**config.mk**
```make
export PLATFORM = ihp-sg13g2
export DESIGN_NAME = mem_ls_initiator
export DESIGN_NICKNAME = d
export VERILOG_FILES = /design/src/rtl/mem_ls_pkg.sv /design/src/rtl/mem_ls_lane.sv /design/src/rtl/mem_ls_initiator.sv
export SDC_FILE = /design/constraint.sdc
export NUM_CORES = 1
export LEC_CHECK = 0
export BUFFER_PORTS_ARGS = -buffer_cell sg13g2_buf_4
export CAP_MARGIN = 25
export CORE_MARGIN = 17
export CORE_UTILIZATION = 40
export DETAILED_ROUTE_END_ITERATION = 6
export PLACE_DENSITY = 0.59
export SLEW_MARGIN = 25
export SYNTH_ARGS = -nofsm -noshare
export SYNTH_HDL_FRONTEND = slang
export SYNTH_SLANG_ARGS = --single-unit
```
**constraint.sdc**
```tcl
create_clock -name clk -period 1.72 [get_ports clk]
set_clock_uncertainty 0.05 [all_clocks]
set_input_delay 0.172 -clock clk [delete_from_list [all_inputs] [get_ports clk]]
set_output_delay 0.172 -clock clk [all_outputs]
set_load 0.01 [all_outputs]
```
**src/rtl/mem_ls_pkg.sv**
```systemverilog
// Shared encodings and the alignment check for the load/store initiator.
package mem_ls_pkg;

  localparam logic [1:0] SZ_BYTE = 2'b00;
  localparam logic [1:0] SZ_HALF = 2'b01;
  localparam logic [1:0] SZ_WORD = 2'b10;

  typedef enum logic [2:0] {
    IDLE,
    LOAD,
    RMW_RD,
    WRITE,
    ERR,
    RESP
  } state_t;

  // Halfwords need an even address and words need a 4-byte aligned address.
  function automatic logic misaligned(input logic [1:0] size, input logic [1:0] lane);
    return ((size == SZ_HALF) && lane[0]) || ((size == SZ_WORD) && (lane != 2'b00));
  endfunction

endpackage

```
**src/rtl/mem_ls_lane.sv**
```systemverilog
// Lane extraction with sign/zero extension for loads, and lane merge of new
// store data into a word read back from memory for sub-word stores.
module mem_ls_lane
  import mem_ls_pkg::*;
(
  input  logic [31:0] rd,
  input  logic [1:0]  lane,
  input  logic [1:0]  size,
  input  logic        sgn,
  input  logic [31:0] wdata,
  output logic [31:0] load_data,
  output logic [31:0] merge_data
);

  logic [7:0]  rd_byte;
  logic [15:0] rd_half;

  // Pick the addressed lane out of the word and extend it to 32 bits.
  always_comb begin
    rd_byte   = rd[{lane, 3'b000} +: 8];
    rd_half   = rd[{lane[1], 4'b0000} +: 16];
    load_data = 32'h0;
    case (size)
      SZ_BYTE: load_data = {{24{sgn & rd_byte[7]}}, rd_byte};
      SZ_HALF: load_data = {{16{sgn & rd_half[15]}}, rd_half};
      SZ_WORD: load_data = rd;
      default: load_data = 32'h0;
    endcase
  end

  // Overwrite only the addressed lane; the rest of the word is preserved.
  always_comb begin
    merge_data = rd;
    case (size)
      SZ_BYTE: merge_data[{lane, 3'b000} +: 8]     = wdata[7:0];
      SZ_HALF: merge_data[{lane[1], 4'b0000} +: 16] = wdata[15:0];
      SZ_WORD: merge_data = wdata;
      default: merge_data = rd;
    endcase
  end

endmodule

```
**src/rtl/mem_ls_initiator.sv**
```systemverilog
// Load/store initiator between the MEM stage and a word-wide data memory.
// Sub-word stores are done as read-modify-write since the memory always
// writes a full word. Define MEM_LS_STATS_EN to add saturating counters.
//
// state  | meaning
// IDLE   | ready for a request; latches it on accept
// LOAD   | aligned address on memory, capture and extend the lane
// RMW_RD | aligned address on memory, merge new data into the read word
// WRITE  | mem_we high for this single cycle
// ERR    | misaligned or illegal size, no memory access
// RESP   | response held until resp_ready
module mem_ls_initiator
  import mem_ls_pkg::*;
#(
  parameter int ADDR_WIDTH = 12,
  parameter int BYTE_SIZE  = 4
) (
  input  logic                  clk,
  input  logic                  rst_n,
  input  logic                  req_valid,
  output logic                  req_ready,
  input  logic                  req_we,
  input  logic [1:0]            req_size,
  input  logic                  req_signed,
  input  logic [ADDR_WIDTH-1:0] req_addr,
  input  logic [31:0]           req_wdata,
  output logic                  resp_valid,
  input  logic                  resp_ready,
  output logic [31:0]           resp_rdata,
  output logic                  resp_err,
  output logic                  mem_we,
  output logic [ADDR_WIDTH-1:0] mem_addr,
  output logic [31:0]           mem_wd,
  input  logic [31:0]           mem_rd
`ifdef MEM_LS_STATS_EN
  ,
  output logic [15:0]           stat_loads,
  output logic [15:0]           stat_stores,
  output logic [15:0]           stat_errs
`endif
);

  if (BYTE_SIZE != 4) begin : g_bad_byte_size
    $error("mem_ls_initiator: BYTE_SIZE must be 4");
  end

  state_t      state;
  logic [1:0]  lat_size;
  logic        lat_signed;
  logic [1:0]  lat_lane;
  logic [31:0] lat_wdata;
  logic        mem_we_q;
  logic [31:0] load_data;
  logic [31:0] merge_data;

  mem_ls_lane u_lane (
    .rd         (mem_rd),
    .lane       (lat_lane),
    .size       (lat_size),
    .sgn        (lat_signed),
    .wdata      (lat_wdata),
    .load_data  (load_data),
    .merge_data (merge_data)
  );

  // Reset must never coincide with a memory write, even mid-WRITE.
  assign mem_we = mem_we_q & rst_n;

  // Request sequencing with registered handshake and memory outputs.
  always_ff @(posedge clk) begin
    if (!rst_n) begin
      state      <= IDLE;
      req_ready  <= 1'b1;
      resp_valid <= 1'b0;
      resp_rdata <= 32'h0;
      resp_err   <= 1'b0;
      mem_we_q   <= 1'b0;
      mem_addr   <= '0;
      mem_wd     <= 32'h0;
      lat_size   <= SZ_BYTE;
      lat_signed <= 1'b0;
      lat_lane   <= 2'b00;
      lat_wdata  <= 32'h0;
    end else begin
      case (state)
        IDLE: begin
          if (req_valid) begin
            req_ready  <= 1'b0;
            lat_size   <= req_size;
            lat_signed <= req_signed;
            lat_lane   <= req_addr[1:0];
            lat_wdata  <= req_wdata;
            mem_addr   <= {req_addr[ADDR_WIDTH-1:2], 2'b00};
            if ((req_size == 2'b11) || misaligned(req_size, req_addr[1:0])) begin
              state <= ERR;
            end else if (!req_we) begin
              state <= LOAD;
            end else if (req_size == SZ_WORD) begin
              mem_wd   <= req_wdata;
              mem_we_q <= 1'b1;
              state    <= WRITE;
            end else begin
              state <= RMW_RD;
            end
          end
        end
        LOAD: begin
          resp_rdata <= load_data;
          resp_valid <= 1'b1;
          state      <= RESP;
        end
        RMW_RD: begin
          mem_wd   <= merge_data;
          mem_we_q <= 1'b1;
          state    <= WRITE;
        end
        WRITE: begin
          mem_we_q   <= 1'b0;
          resp_valid <= 1'b1;
          state      <= RESP;
        end
        ERR: begin
          resp_err   <= 1'b1;
          resp_rdata <= 32'h0;
          resp_valid <= 1'b1;
          state      <= RESP;
        end
        RESP: begin
          if (resp_ready) begin
            resp_valid <= 1'b0;
            resp_err   <= 1'b0;
            resp_rdata <= 32'h0;
            req_ready  <= 1'b1;
            state      <= IDLE;
          end
        end
        default: state <= IDLE;
      endcase
    end
  end

`ifdef MEM_LS_STATS_EN
  logic stat_we_q;

  // Count completed transactions by type; errors only count as errors.
  always_ff @(posedge clk) begin
    if (!rst_n) begin
      stat_we_q   <= 1'b0;
      stat_loads  <= 16'h0;
      stat_stores <= 16'h0;
      stat_errs   <= 16'h0;
    end else begin
      if ((state == IDLE) && req_valid) begin
        stat_we_q <= req_we;
      end
      if ((state == RESP) && resp_ready) begin
        if (resp_err) begin
          if (stat_errs != 16'hFFFF) stat_errs <= stat_errs + 16'h1;
        end else if (stat_we_q) begin
          if (stat_stores != 16'hFFFF) stat_stores <= stat_stores + 16'h1;
        end else begin
          if (stat_loads != 16'hFFFF) stat_loads <= stat_loads + 16'h1;
        end
      end
    end
  end
`endif

endmodule

```
== Word-level counts from Yosys, hierarchy flattened ==
Cells that the tools add are included.

* ROM bits: 0
* Word-level logic and storage cells: 88
* Register bits after elaboration: 118
* Input port bits: 84
* Output and inout bits: 80
* Latch bits: 0
* Bits in writable memories: 0
* Memories: 0

* Bitwise logic cells: 3
* $lt $le $gt $ge: 0
* Muxes and demuxes: 28
* Shift-type cells: 6
* Multiply operators: 0
* Reductions and logical operators: 22
* Equality and inequality tests: 15
* $add $sub $neg: 2
* Divide/modulo/power cells: 0

{| class="wikitable"
|+ Operators by type and width
! operator !! count
|-
| $pmux W32 S3 || 3
|-
| $mux W32 || 5
|-
| $bwmux W32 || 2
|-
| $pmux W32 S2 || 1
|-
| $shift A16 B7 Y32 const A || 1
|-
| $shift A8 B7 Y32 const A || 1
|-
| $shiftx A16 B7 Y32 || 1
|-
| $shiftx A32 B6 Y16 || 1
|-
| $shiftx A32 B6 Y8 || 1
|-
| $shiftx A8 B7 Y32 || 1
|-
| $neg A5 Y7 || 2
|-
| $pmux W3 S4 || 1
|-
| $ne A2 B2 Y1 const B || 5
|-
| $reduce_and A2 Y1 || 5
|-
| $reduce_and A5 Y1 || 2
|-
| $reduce_bool A2 Y1 || 5
|-
| $mux W3 || 3
|-
| $mux W1 || 8
|-
| $eq A2 B2 Y1 const B || 3
|-
| $eq A3 B2 Y1 const B || 2
|-
| $eq A3 B3 Y1 const B || 2
|-
| $pmux W1 S2 || 3
|-
| $reduce_bool A3 Y1 || 2
|-
| $eq A2 B1 Y1 const B || 2
|-
| 10 further kinds || 14
|}

== Depth between registers and ports, before layout ==
Gate-level depths: netlist of the first run.

* Word-level depth: 7
* Mapped depth: 9

== By module ==
Synthesis of the first run repeated with hierarchy kept, for this count alone.

* Cells, all modules: 879
* Area, all modules: 12962.0 um^2

{| class="wikitable"
|+ Modules (own cells, without submodules)
! module !! area each (um^2) !! times used !! sequential area each (um^2) !! cells each
|-
| mem_ls_initiator || 10362.0 || 1 || 5780.7 || 629
|-
| mem_ls_lane || 2600.0 || 1 || 0.0 || 250
|}

== Least setup slack after synthesis of the first run ==
No wires, ideal clock.

* Kind: reg2reg
* Start point: reg state[0]
* End point: reg mem_wd[17]
* Arrival time: 1.042 ns
* Path slack: 0.502 ns
* Path buffers: 4
* Period minus slack after synthesis: 1.218 ns
* Data required time: 1.544 ns
* Cell stages (with the launch flop): 10
* Setup time: 0.126 ns
* Cell sequence: dfrbpq_1 > buf_16 > or2_1 > buf_4 > nor4_2 > buf_8 > buf_16 > mux2_1 > nand2_1 > a21oi_1

* Cells in the longest elaborated chain, start to end: 3

{| class="wikitable"
|+ Ends and longest elaborated chain
! item !! line !! RTL
|-
| start, declared || mem_ls_initiator.sv:47 || <nowiki>state_t state;</nowiki>
|-
| start signal, assigned || mem_ls_initiator.sv:72 || <nowiki>state <= IDLE;</nowiki>
|-
| start signal, assigned || mem_ls_initiator.sv:95 || <nowiki>state <= ERR;</nowiki>
|-
| start signal, assigned || mem_ls_initiator.sv:97 || <nowiki>state <= LOAD;</nowiki>
|-
| $eq A3 B2 Y1 / $logic_not A3 Y1 (equally long branches) || mem_ls_initiator.sv:85 || <nowiki>case (state)</nowiki>
|-
| $reduce_bool A2 Y1 (no line) / $ne A2 B2 Y1 (equally long branches) || - ||
|-
| $reduce_and A5 Y1 (no line) || - ||
|-
| end signal, assigned || mem_ls_initiator.sv:99 || <nowiki>mem_wd <= req_wdata;</nowiki>
|-
| end signal, assigned || mem_ls_initiator.sv:113 || <nowiki>mem_wd <= merge_data;</nowiki>
|-
| end, declared || mem_ls_initiator.sv:33 || <nowiki>output logic [31:0] mem_wd,</nowiki>
|}

Several ways; a longest one is shown, not always the timed one.
A chain may end at the register's enable or synchronous reset.

== Final worst setup path of the first run ==
* Start point: reg lat_size[0]
* End point: reg mem_wd[26]

* Cells in the longest elaborated chain, start to end: 3

{| class="wikitable"
|+ Ends and longest elaborated chain
! item !! line !! RTL
|-
| start, declared || mem_ls_initiator.sv:48 || <nowiki>logic [1:0] lat_size;</nowiki>
|-
| start signal, assigned || mem_ls_initiator.sv:89 || <nowiki>lat_size <= req_size;</nowiki>
|-
| $eq A2 B2 Y1 (tied with other cells) || mem_ls_lane.sv:34 || <nowiki>case (size)</nowiki>
|-
| $pmux W32 S3 * || mem_ls_lane.sv:34 ||
|-
| $pmux W32 S2 * || mem_ls_initiator.sv:85 ||
|}

Every way passes the cells marked *; elsewhere a longest branch is shown, timed or not.

==> results of run 1 <==
[power groups by stage]
stage	combinational [mW]	clock [mW]	sequential, mW
finish	1.04	3.90	4.02
global route	1.12	4.08	4.03
floorplan	0.626	0	4.02
detailed placement	0.984	0	4.05
CTS	1.03	3.92	4.02
global placement	0.973	0	4.04
[sequential cells by signal, indices dropped and copies added (netlist names)]
register and count:
lat_lane 2, lat_wdata 32, mem_we_q 1, state 3, resp_err 1, mem_addr 10, mem_wd 32, resp_valid 1
req_ready 1, lat_size 2, resp_rdata 32, lat_signed 1
[cell families after synthesis]
kind of cell / count (synthesis) / synth area share [%]
compound gates: 216 / 19.13
simple gates: 210 / 14.83
mux: 83 / 12.17
flops: 118 / 46.65
buf+inv: 74 / 7.102
other cells: 2 / 0.1171
[Yosys cell counts (all sizes together), types with 16 or more instances]
cell type	instances	share of area [%]
nor2b	22	1.6
a221oi	16	1.9
buf	68	6.7
nor2	22	1.5
and2	50	3.7
nand3	21	1.5
nand2	63	3.7
a22oi	40	3.5
dfrbpq	118	47
a21o	56	5.7
mux2	83	12
o21ai	31	2.3
a21oi	73	5.7
[critical path, delay by kind of cell, from the launching register on]
kind	cells	cell delay [ps]
buffers and inverters	3	470
flip-flops	1	260
AO/OA/AOI/OAI	3	400
multiplexers	1	230
[routing by layer]
metal	wire length [um]	vias up	track usage, %
Metal5	0	-	0
Metal4	1119	0	0.2403
Metal3	15230	183	16.01
Metal2	17270	2976	25.36
Metal1	-	3240	-
[worst max-delay path by stage]
| stage | from | to | cells after the start |
|---|---|---|---|
| after floorplan | state[0]$_SDFFE_PN0P_ | mem_wd[17]$_SDFFE_PN0P_ | 9 |
| final | lat_size[0]$_SDFFE_PN0P_ | mem_wd[26]$_SDFFE_PN0P_ | 7 |
| after CTS | lat_size[0]$_SDFFE_PN0P_ | mem_wd[26]$_SDFFE_PN0P_ | 7 |
| after detailed placement | lat_size[0]$_SDFFE_PN0P_ | mem_wd[26]$_SDFFE_PN0P_ | 7 |
| after global placement | lat_size[0]$_SDFFE_PN0P_ | mem_wd[25]$_SDFFE_PN0P_ | 7 |
| after global routing | lat_size[0]$_SDFFE_PN0P_ | mem_wd[26]$_SDFFE_PN0P_ | 7 |
[final cells by class]
class	instances	area (sq um)
inverters	5	34.47
flip-flops and latches	118	5781
repair buffers	278	3460
tie cells	120	870.9
multi-input cells	509	5717
fillers	1643	13130
clock inverters	10	54.43
clock buffers	49	1504
[per-stage QoR]
stage          total power [mW]  util (%)
2_1_floorplan             4.642         -
3_3_place_gp              5.015     50.43
3_5_place_dp              5.029     50.43
4_1_cts                   8.963     56.77
5_1_grt                   9.233     57.03
6_report                  8.957     57.03
==> flow_summary.ini, run 1 <==
[floorplan]
fp-row-count = 46
die_w_um = 210.0
die-area_sq_um = 44110
io_pins = 164
core_area_sq_um = 30550
start_util_pct = 40.57
die_height_um = 210.0
n_tap_cell = 0

[clocking]
cts_buffers = 49
cts.reportedPaths.clkPinSlew_ps = 20
cts_root_buffer = buf_8
h-tree-depth = 5
clk_latency_ps = 370
hold_buffers = 23
cts_tree = built
cts-resized-gates = 0
cts_setup_buffers = 0
clock-sinks = 118
clk_path_buf_depth = 3

[worst_setup_path]
reg2reg_depth = 7
cpPeakStageDelay_ps = 260
cp_max_fo = 8
r2r-start = lat_size[0]$_SDFFE_PN0P_
critPathLaunchType = flip-flop
worst_ep_arrival_time_ps = 1720
rrSetupSlack_ps = 190
end_kind = flip-flop
required_ps = 1910
cp_cell_sequence = buf_2, buf_1, buf_1, mux2_1, a22oi_1, a21o_1, a21oi_2
crit_type = flip-flop to flip-flop
slowest_stage = dfrbpq_1
worstReg2RegEnd = mem_wd[26]$_SDFFE_PN0P_
crit_path_frequent_cell = buf_1

[power]
power_per_cell_area_nw_per_um2 = 514.1
pwr-share-clk_pct = 43.6
ir_worst_vdd_mv = 18.15
p_switching_mw = 1.730
comb_power_share_pct = 11.6
p_seq_share_pct = 44.8
power_leakage_nw = 955.4
swShare_pct = 19.31
internal-power_mw = 7.226

[hold_path]
hp-start = resp_ready
min_to = resp_err$_SDFFE_PN0P_
worstHoldPathCells = 4
hp-class = primary input to flip-flop

[logic_synthesis]
synth.distinct_cells = 33
synth-main-ff-cell = dfrbpq_1
avgSynthCellArea_sq_um = 17.63
ys_warn_count = 1
synthCells = 703
netlist_area_sq_um = 12390
synth_seq_cells = 118
synth-seq-area-share_pct = 46.65

[sta]
setup_violations = 0
max_freq_ghz = 0.6530
fin_setup_tns_ps = 0
relSlewSlack_pct = 82.60
worst_slack_ps = 188.6
finalCritPeriodShare_pct = 89.03
rsz0062_at_grt = no
hold_viol_final = 0
tightest_slew_ps = 436.3
drv_slew = 0
drv_fanout = 1
timing.hold.ws_ps = 20.56
period_needed_ps = 1531

[place]
port_buffers = 161
dp_cells = 1002
post-place-ws_ps = 199.2
placed_cell_area_sq_um = 15410
dp_hpwl_um = 26870
place_congestion = 0.5463

[cells_and_area]
syn_to_final_growth_pct = 40.59
fin_cells = 1089
layout.cells.most_common_list = 162 x buf_4, 118 x dfrbpq_1, 118 x tiehi
final_common_cell = buf_4
nets = 1165
n_antenna_cell = 0
finish.instance_area_sq_um = 17420
layout-drive-gt1-share_pct = 21.85

[route]
wl_per_cell_um = 30.86
ant_nets = 0
drtIter0Drc = 473
routed_wl_um = 33610
vias_per_cell = 5.876
dr_total_vias = 6399
dr.pass1.iters = 4
drc = 0

[grt]
grt_overflow_total = 0
grt_pass1_wl_um = 50210
track_usage_pct = 10.13
grt_max_degree = 17
grt_pass1_vias = 6690
antenna_found_initial = 0

[flow_run]
maxCapViolCount = 0

[status]
status = complete, but fails checks
violations = max-fanout violations
Note: power is estimated with default switching activity, not from simulation.
==> run 2: changes to the inputs <==
--- a/config.mk
+++ b/config.mk
@@ -5,12 +5,12 @@
 export SDC_FILE = /design/constraint.sdc
 export NUM_CORES = 1
 export LEC_CHECK = 0
-export BUFFER_PORTS_ARGS = -buffer_cell sg13g2_buf_4
 export CAP_MARGIN = 25
 export CORE_MARGIN = 17
 export CORE_UTILIZATION = 40
 export DETAILED_ROUTE_END_ITERATION = 6
-export PLACE_DENSITY = 0.59
+export DONT_BUFFER_PORTS = 1
+export PLACE_DENSITY = 0.53
 export SLEW_MARGIN = 25
 export SYNTH_ARGS = -nofsm -noshare
 export SYNTH_HDL_FRONTEND = slang
==> run 2 against run 1 <==
Net effect:
- clock power barely moved
- the run ends with negative hold slack, max-fanout violations unresolved
- via count fell by 3.8%
- global-route usage rose by 0.055 points
- total power fell by 1.3%
- core utilization fell by 4.1 points
- sequential cell count did not move
- die area did not move
- worst hold slack got worse by 24 ps
- count of clock-buffer cells in the layout did not move
- critical path depth fell by 1
- sequential power barely moved
- final area fell by 7.2%
==> flow_summary.ini, run 2 (synthesized netlist as in run 1, its figures left out) <==
[status]
status = complete, but fails checks
violations = negative hold slack, max-fanout violations

[cells_and_area]
fin_cells = 992
fillCellCount = 1718
post-route-util_pct = 52.94
nets = 1066
reg_top3 = lat_wdata (32), mem_wd (32), resp_rdata (32)
syn_to_final_growth_pct = 30.50
layout.cells.most_common_list = 118 x dfrbpq_1, 118 x tiehi, 90 x dlygate4sd3_1
layout-drive-gt1-share_pct = 8.182

[worst_setup_path]
critPathLaunchType = flip-flop
rrSetupSlack_ps = 110
crit_type = flip-flop to flip-flop
required_ps = 1920
cp.depth = 6
end_kind = flip-flop
cpLargestDelayFamily = buffers and inverters
crit_buf_inv = 3
r2r-start = state[0]$_SDFFE_PN0P_
cp_max_fo = 8
cp_cell_sequence = buf_1, nor2_2, nand2_1, dlygate4sd3_1, a21oi_1, dlygate4sd3_1
cpPeakStageDelay_ps = 410
crit_path_frequent_cell = dlygate4sd3_1
worstReg2RegEnd = state[1]$_SDFFE_PN0P_
reg2reg_depth = 6
worst_ep_arrival_time_ps = 1810
slowest_stage = dlygate4sd3_1

[sta]
fin_setup_tns_ps = 0
max_freq_ghz = 0.6218
worst_slack_ps = 111.8
hold_viol_final = 1
timing.hold.ws_ps = -3.796
period_needed_ps = 1608
tightest_slew_ps = 395.8
setup_violations = 0
relSlewSlack_pct = 84.22
rsz0062_at_grt = no
drv_slew = 0
drv_fanout = 1
finalCritPeriodShare_pct = 93.50

[route]
drtIter0Drc = 410
routed_wl_um = 34070
dr.pass1.iters = 5
vias_per_cell = 6.207
ant_nets = 0
drc = 0
wl_per_cell_um = 34.34
dr_total_vias = 6157

[grt]
antenna_found_initial = 0
track_usage_pct = 10.19
grt_max_degree = 47
grt_pass1_vias = 6287
grt_pass1_wl_um = 49490
grt_overflow_total = 0

[place]
dp_cells = 830
port_buffers = 0
place_congestion = 0.5459
post-place-ws_ps = 162.0
dp_hpwl_um = 25170

[clocking]
clk_latency_ps = 370
clock-sinks = 118
cts_root_buffer = buf_8
h-tree-depth = 5
cts-resized-gates = 0
cts_buffers = 49
clk_path_buf_depth = 3
cts.reportedPaths.clkPinSlew_ps = 20
cts_tree = built

[floorplan]
die_w_um = 210.0
die_height_um = 210.0
start_util_pct = 40.57
core_area_sq_um = 30550
io_pins = 164
n_tap_cell = 0
die-area_sq_um = 44110
fp-row-count = 46

[hold_path]
hp-class = primary input to flip-flop
worstHoldPathCells = 3
min_to = mem_wd[23]$_SDFFE_PN0P_
hp-start = mem_rd[23]

[power]
power_leakage_nw = 1007
power_per_cell_area_nw_per_um2 = 546.6
ir_worst_vdd_mv = 15.63

[flow_run]
maxCapViolCount = 0
-- run 2: worst max path at each step --
| stage | start | to | slack [ps] |
|---|---|---|---|
| finish | state[0]$_SDFFE_PN0P_ | state[1]$_SDFFE_PN0P_ | 110 |
| global route | state[0]$_SDFFE_PN0P_ | state[1]$_SDFFE_PN0P_ | 50 |
| CTS | state[0]$_SDFFE_PN0P_ | lat_wdata[3]$_SDFFE_PN0P_ | 70 |
| detailed placement | state[0]$_SDFFE_PN0P_ | mem_addr[8]$_SDFFE_PN0P_ | 160 |
| global placement | state[0]$_SDFFE_PN0P_ | mem_addr[5]$_SDFFE_PN0P_ | 160 |
| floorplan | state[0]$_SDFFE_PN0P_ | mem_wd[17]$_SDFFE_PN0P_ | 500 |
-- run 2: power by group --
| part | switching [mW] | internal [mW] | total [mW] |
|---|---|---|---|
| Clock | 1.12 | 2.77 | 3.89 |
| Combinational | 0.435 | 0.469 | 0.904 |
| Sequential | 0.118 | 3.93 | 4.04 |
| Total | 1.68 | 7.16 | 8.84 |
-- run 2: worst register-to-register path: cells and delay by family, from the launching register on --
family	cells	stage delay, ps
AO/OA/AOI/OAI	1	80
buffers and inverters	3	930
flip-flops	1	180
AND/OR/NAND/NOR	2	260
-- run 2: repair_timing --
action                                  CTS  global route
hold endpoints to repair                109             0
endpoints found under the setup margin    0             2
hold buffers                             90             0
setup buffers                             0             3
-- run 2: metal layers --
metal	wire [um]	global-route usage, %	vias to the layer above	share of wire, %
Metal5	7	0	-	0.021
Metal4	1079	0.2503	2	3.2
Metal3	16030	16.89	176	47
Metal2	16950	24.46	2925	50
Metal1	-	-	3054	-
-- run 2: final cells by class --
class                      count  area, sq um  share of cell area (%)
sequential                   118         5781                   35.75
timing repair buffer         179         2199                   13.60
clock inverter                10        54.43                  0.3366
clock buffer                  49         1504                   9.301
antenna                        2        10.89                 0.06732
tie                          120        870.9                   5.385
multi-input combinational    509         5717                   35.35
inverter                       5        34.47                  0.2132
-- run 2: per-stage QoR --
step                      power [mW]  cell area, sq um
final                          8.840             16170
after global routing           9.104             16160
after CTS                      8.849             16070
after detailed placement       4.781             13050
after global placement         4.775             13050
after floorplan                4.642             13250
==> run 3: changes to the inputs <==
--- a/config.mk
+++ b/config.mk
@@ -10,6 +10,7 @@
 export CORE_UTILIZATION = 40
 export DETAILED_ROUTE_END_ITERATION = 6
 export DONT_BUFFER_PORTS = 1
+export MAX_ROUTING_LAYER = Metal4
 export PLACE_DENSITY = 0.53
 export SLEW_MARGIN = 25
 export SYNTH_ARGS = -nofsm -noshare
==> run 3 against run 2 <==
Net effect:
- the run ends with max-fanout violations unresolved
- sequential cell count unchanged
- setup slack improved by 21 ps
- register-to-register slack improved by 20 ps
- total power about the same
- global-route usage increased by 4.0 points
- combinational power about the same
- largest cell class unchanged
- highest routed layer is now Metal4
==> flow_summary.ini, run 3 (synthesized netlist as in run 1, its figures left out) <==
[sta]
rsz0062_at_grt = no
period_needed_ps = 1587
drv_fanout = 1
finalCritPeriodShare_pct = 92.29
tightest_slew_ps = 380.3
relSlewSlack_pct = 84.83
max_freq_ghz = 0.6299
fin_setup_tns_ps = 0
setup_violations = 0
hold_viol_final = 0
drv_slew = 0

[worst_setup_path]
crit_type = flip-flop to flip-flop
worst_ep_arrival_time_ps = 1790
r2r-start = state[0]$_SDFFE_PN0P_
reg2reg_depth = 6
cp_max_fo = 8
critPathLaunchType = flip-flop
end_kind = flip-flop
rrSetupSlack_ps = 130
required_ps = 1920
worstReg2RegEnd = state[1]$_SDFFE_PN0P_
startpoint = state[0]$_SDFFE_PN0P_

[cells_and_area]
layout-drive-gt1-share_pct = 8.190
n_antenna_cell = 0
regArea_sq_um = 5781
multi_input_area_sq_um = 5717
layout.cells.most_common_list = 118 x dfrbpq_1, 118 x tiehi, 90 x dlygate4sd3_1
finish.instance_area_sq_um = 16150
fillCellCount = 1716
reg_top3 = lat_wdata (32), mem_wd (32), resp_rdata (32)
syn_to_final_growth_pct = 30.35
nets = 1065

[power]
pwr-share-clk_pct = 44.0
ir_worst_vdd_mv = 15.65
comb_power_share_pct = 10.2
internal-power_mw = 7.163
power_leakage_nw = 1009
p_seq_share_pct = 45.7
p_switching_mw = 1.679
swShare_pct = 18.99
power.total_mw = 8.843
power_per_cell_area_nw_per_um2 = 547.5

[place]
placed_cell_area_sq_um = 13050
dp_hpwl_um = 25170
place_congestion = 0.6809
port_buffers = 0

[route]
routed_wl_um = 34150
drc = 0
dr_total_vias = 6142
vias_per_cell = 6.210
ant_nets = 0
wl_per_cell_um = 34.53
dr.pass1.iters = 4
drtIter0Drc = 413

[floorplan]
core_area_sq_um = 30550
start_util_pct = 40.57
die_height_um = 210.0
io_pins = 164
n_tap_cell = 0
fp-row-count = 46
die-area_sq_um = 44110
die_w_um = 210.0

[clocking]
cts-resized-gates = 0
clk_latency_ps = 370
clock-sinks = 118
cts.reportedPaths.clkPinSlew_ps = 30
cts_tree = built
clk_path_buf_depth = 3
cts_root_buffer = buf_8
cts_buffers = 49
h-tree-depth = 5

[status]
status = complete, but fails checks
violations = max-fanout violations

[hold_path]
worstHoldPathCells = 3
min_to = mem_wd[23]$_SDFFE_PN0P_
hp-class = primary input to flip-flop
hp-start = mem_rd[23]

[grt]
grt_overflow_total = 0
antenna_found_initial = 0
track_usage_pct = 14.16
grt_pass1_vias = 6345
grt_max_degree = 47
grt_pass1_wl_um = 49650

[flow_run]
maxCapViolCount = 0
## run 3: cell types whose count changed in the layout (fill, tap and decap cells not counted)
cell       delta
antennanp     -2
buf_1         -1
## run 3: metal layers
layer   vias to the layer above  GRT usage [%]  wire length, um  part of all wire (%)
Metal1                     3049              -                -                     -
Metal2                     2948          24.53            17230                    50
Metal3                      145          16.83            16020                    47
Metal4                        0         0.3204              900                   2.6
Metal5                        -              -                0                     0
## run 3: final cells by class
cell class / instances / share of cell area, %
Tie cell: 120 / 5.391
Clock buffer: 49 / 9.311
Sequential cell: 118 / 35.79
Multi-Input combinational cell: 509 / 35.39
Clock inverter: 10 / 0.3370
Inverter: 5 / 0.2134
Timing Repair Buffer: 178 / 13.57
## run 3: what timing repair did
action / CTS / global route
setup buffers: 0 / 2
hold buffers: 90 / 0
setup endpoints to repair: 0 / 2
hold endpoints to repair: 109 / 0
## run 3: how the worst max path moves through the flow
stage | slack (ps) | endpoint
floorplan | 500 | mem_wd[17]$_SDFFE_PN0P_
global placement | 160 | mem_addr[5]$_SDFFE_PN0P_
detailed placement | 160 | mem_addr[8]$_SDFFE_PN0P_
CTS | 70 | lat_wdata[3]$_SDFFE_PN0P_
global route | 50 | state[1]$_SDFFE_PN0P_
finish | 130 | state[1]$_SDFFE_PN0P_
## run 3: power by group through the flow
stage	Sequential [mW]	Clock [mW]	Combinational [mW]
floorplan	4.02	0	0.626
global placement	4.07	0	0.701
detailed placement	4.07	0	0.706
CTS	4.05	3.92	0.884
global route	4.06	4.06	0.983
finish	4.04	3.89	0.905
## run 3: worst max-delay path, stage by stage (launching register included)
cell	delay [ps]
dfrbpq_1	180
buf_1	150
nor2_2	160
nand2_1	90
dlygate4sd3_1	400
a21oi_1	70
dlygate4sd3_1	380
## run 3: metrics by stage
| step | worst slack [ps] | instances | utilization [%] | hold WS [ps] |
|---|---|---|---|---|
| global route | 54.34 | 989 | 52.88 | 0.4149 |
| global placement | 161.9 | 830 | 42.71 | 243.7 |
| CTS | 73.26 | 979 | 52.62 | 1.553 |
| detailed placement | 162.0 | 830 | 42.71 | 246.0 |
| floorplan | 501.7 | 821 | - | 229.7 |
| finish | 132.5 | 989 | 52.88 | 4.879 |
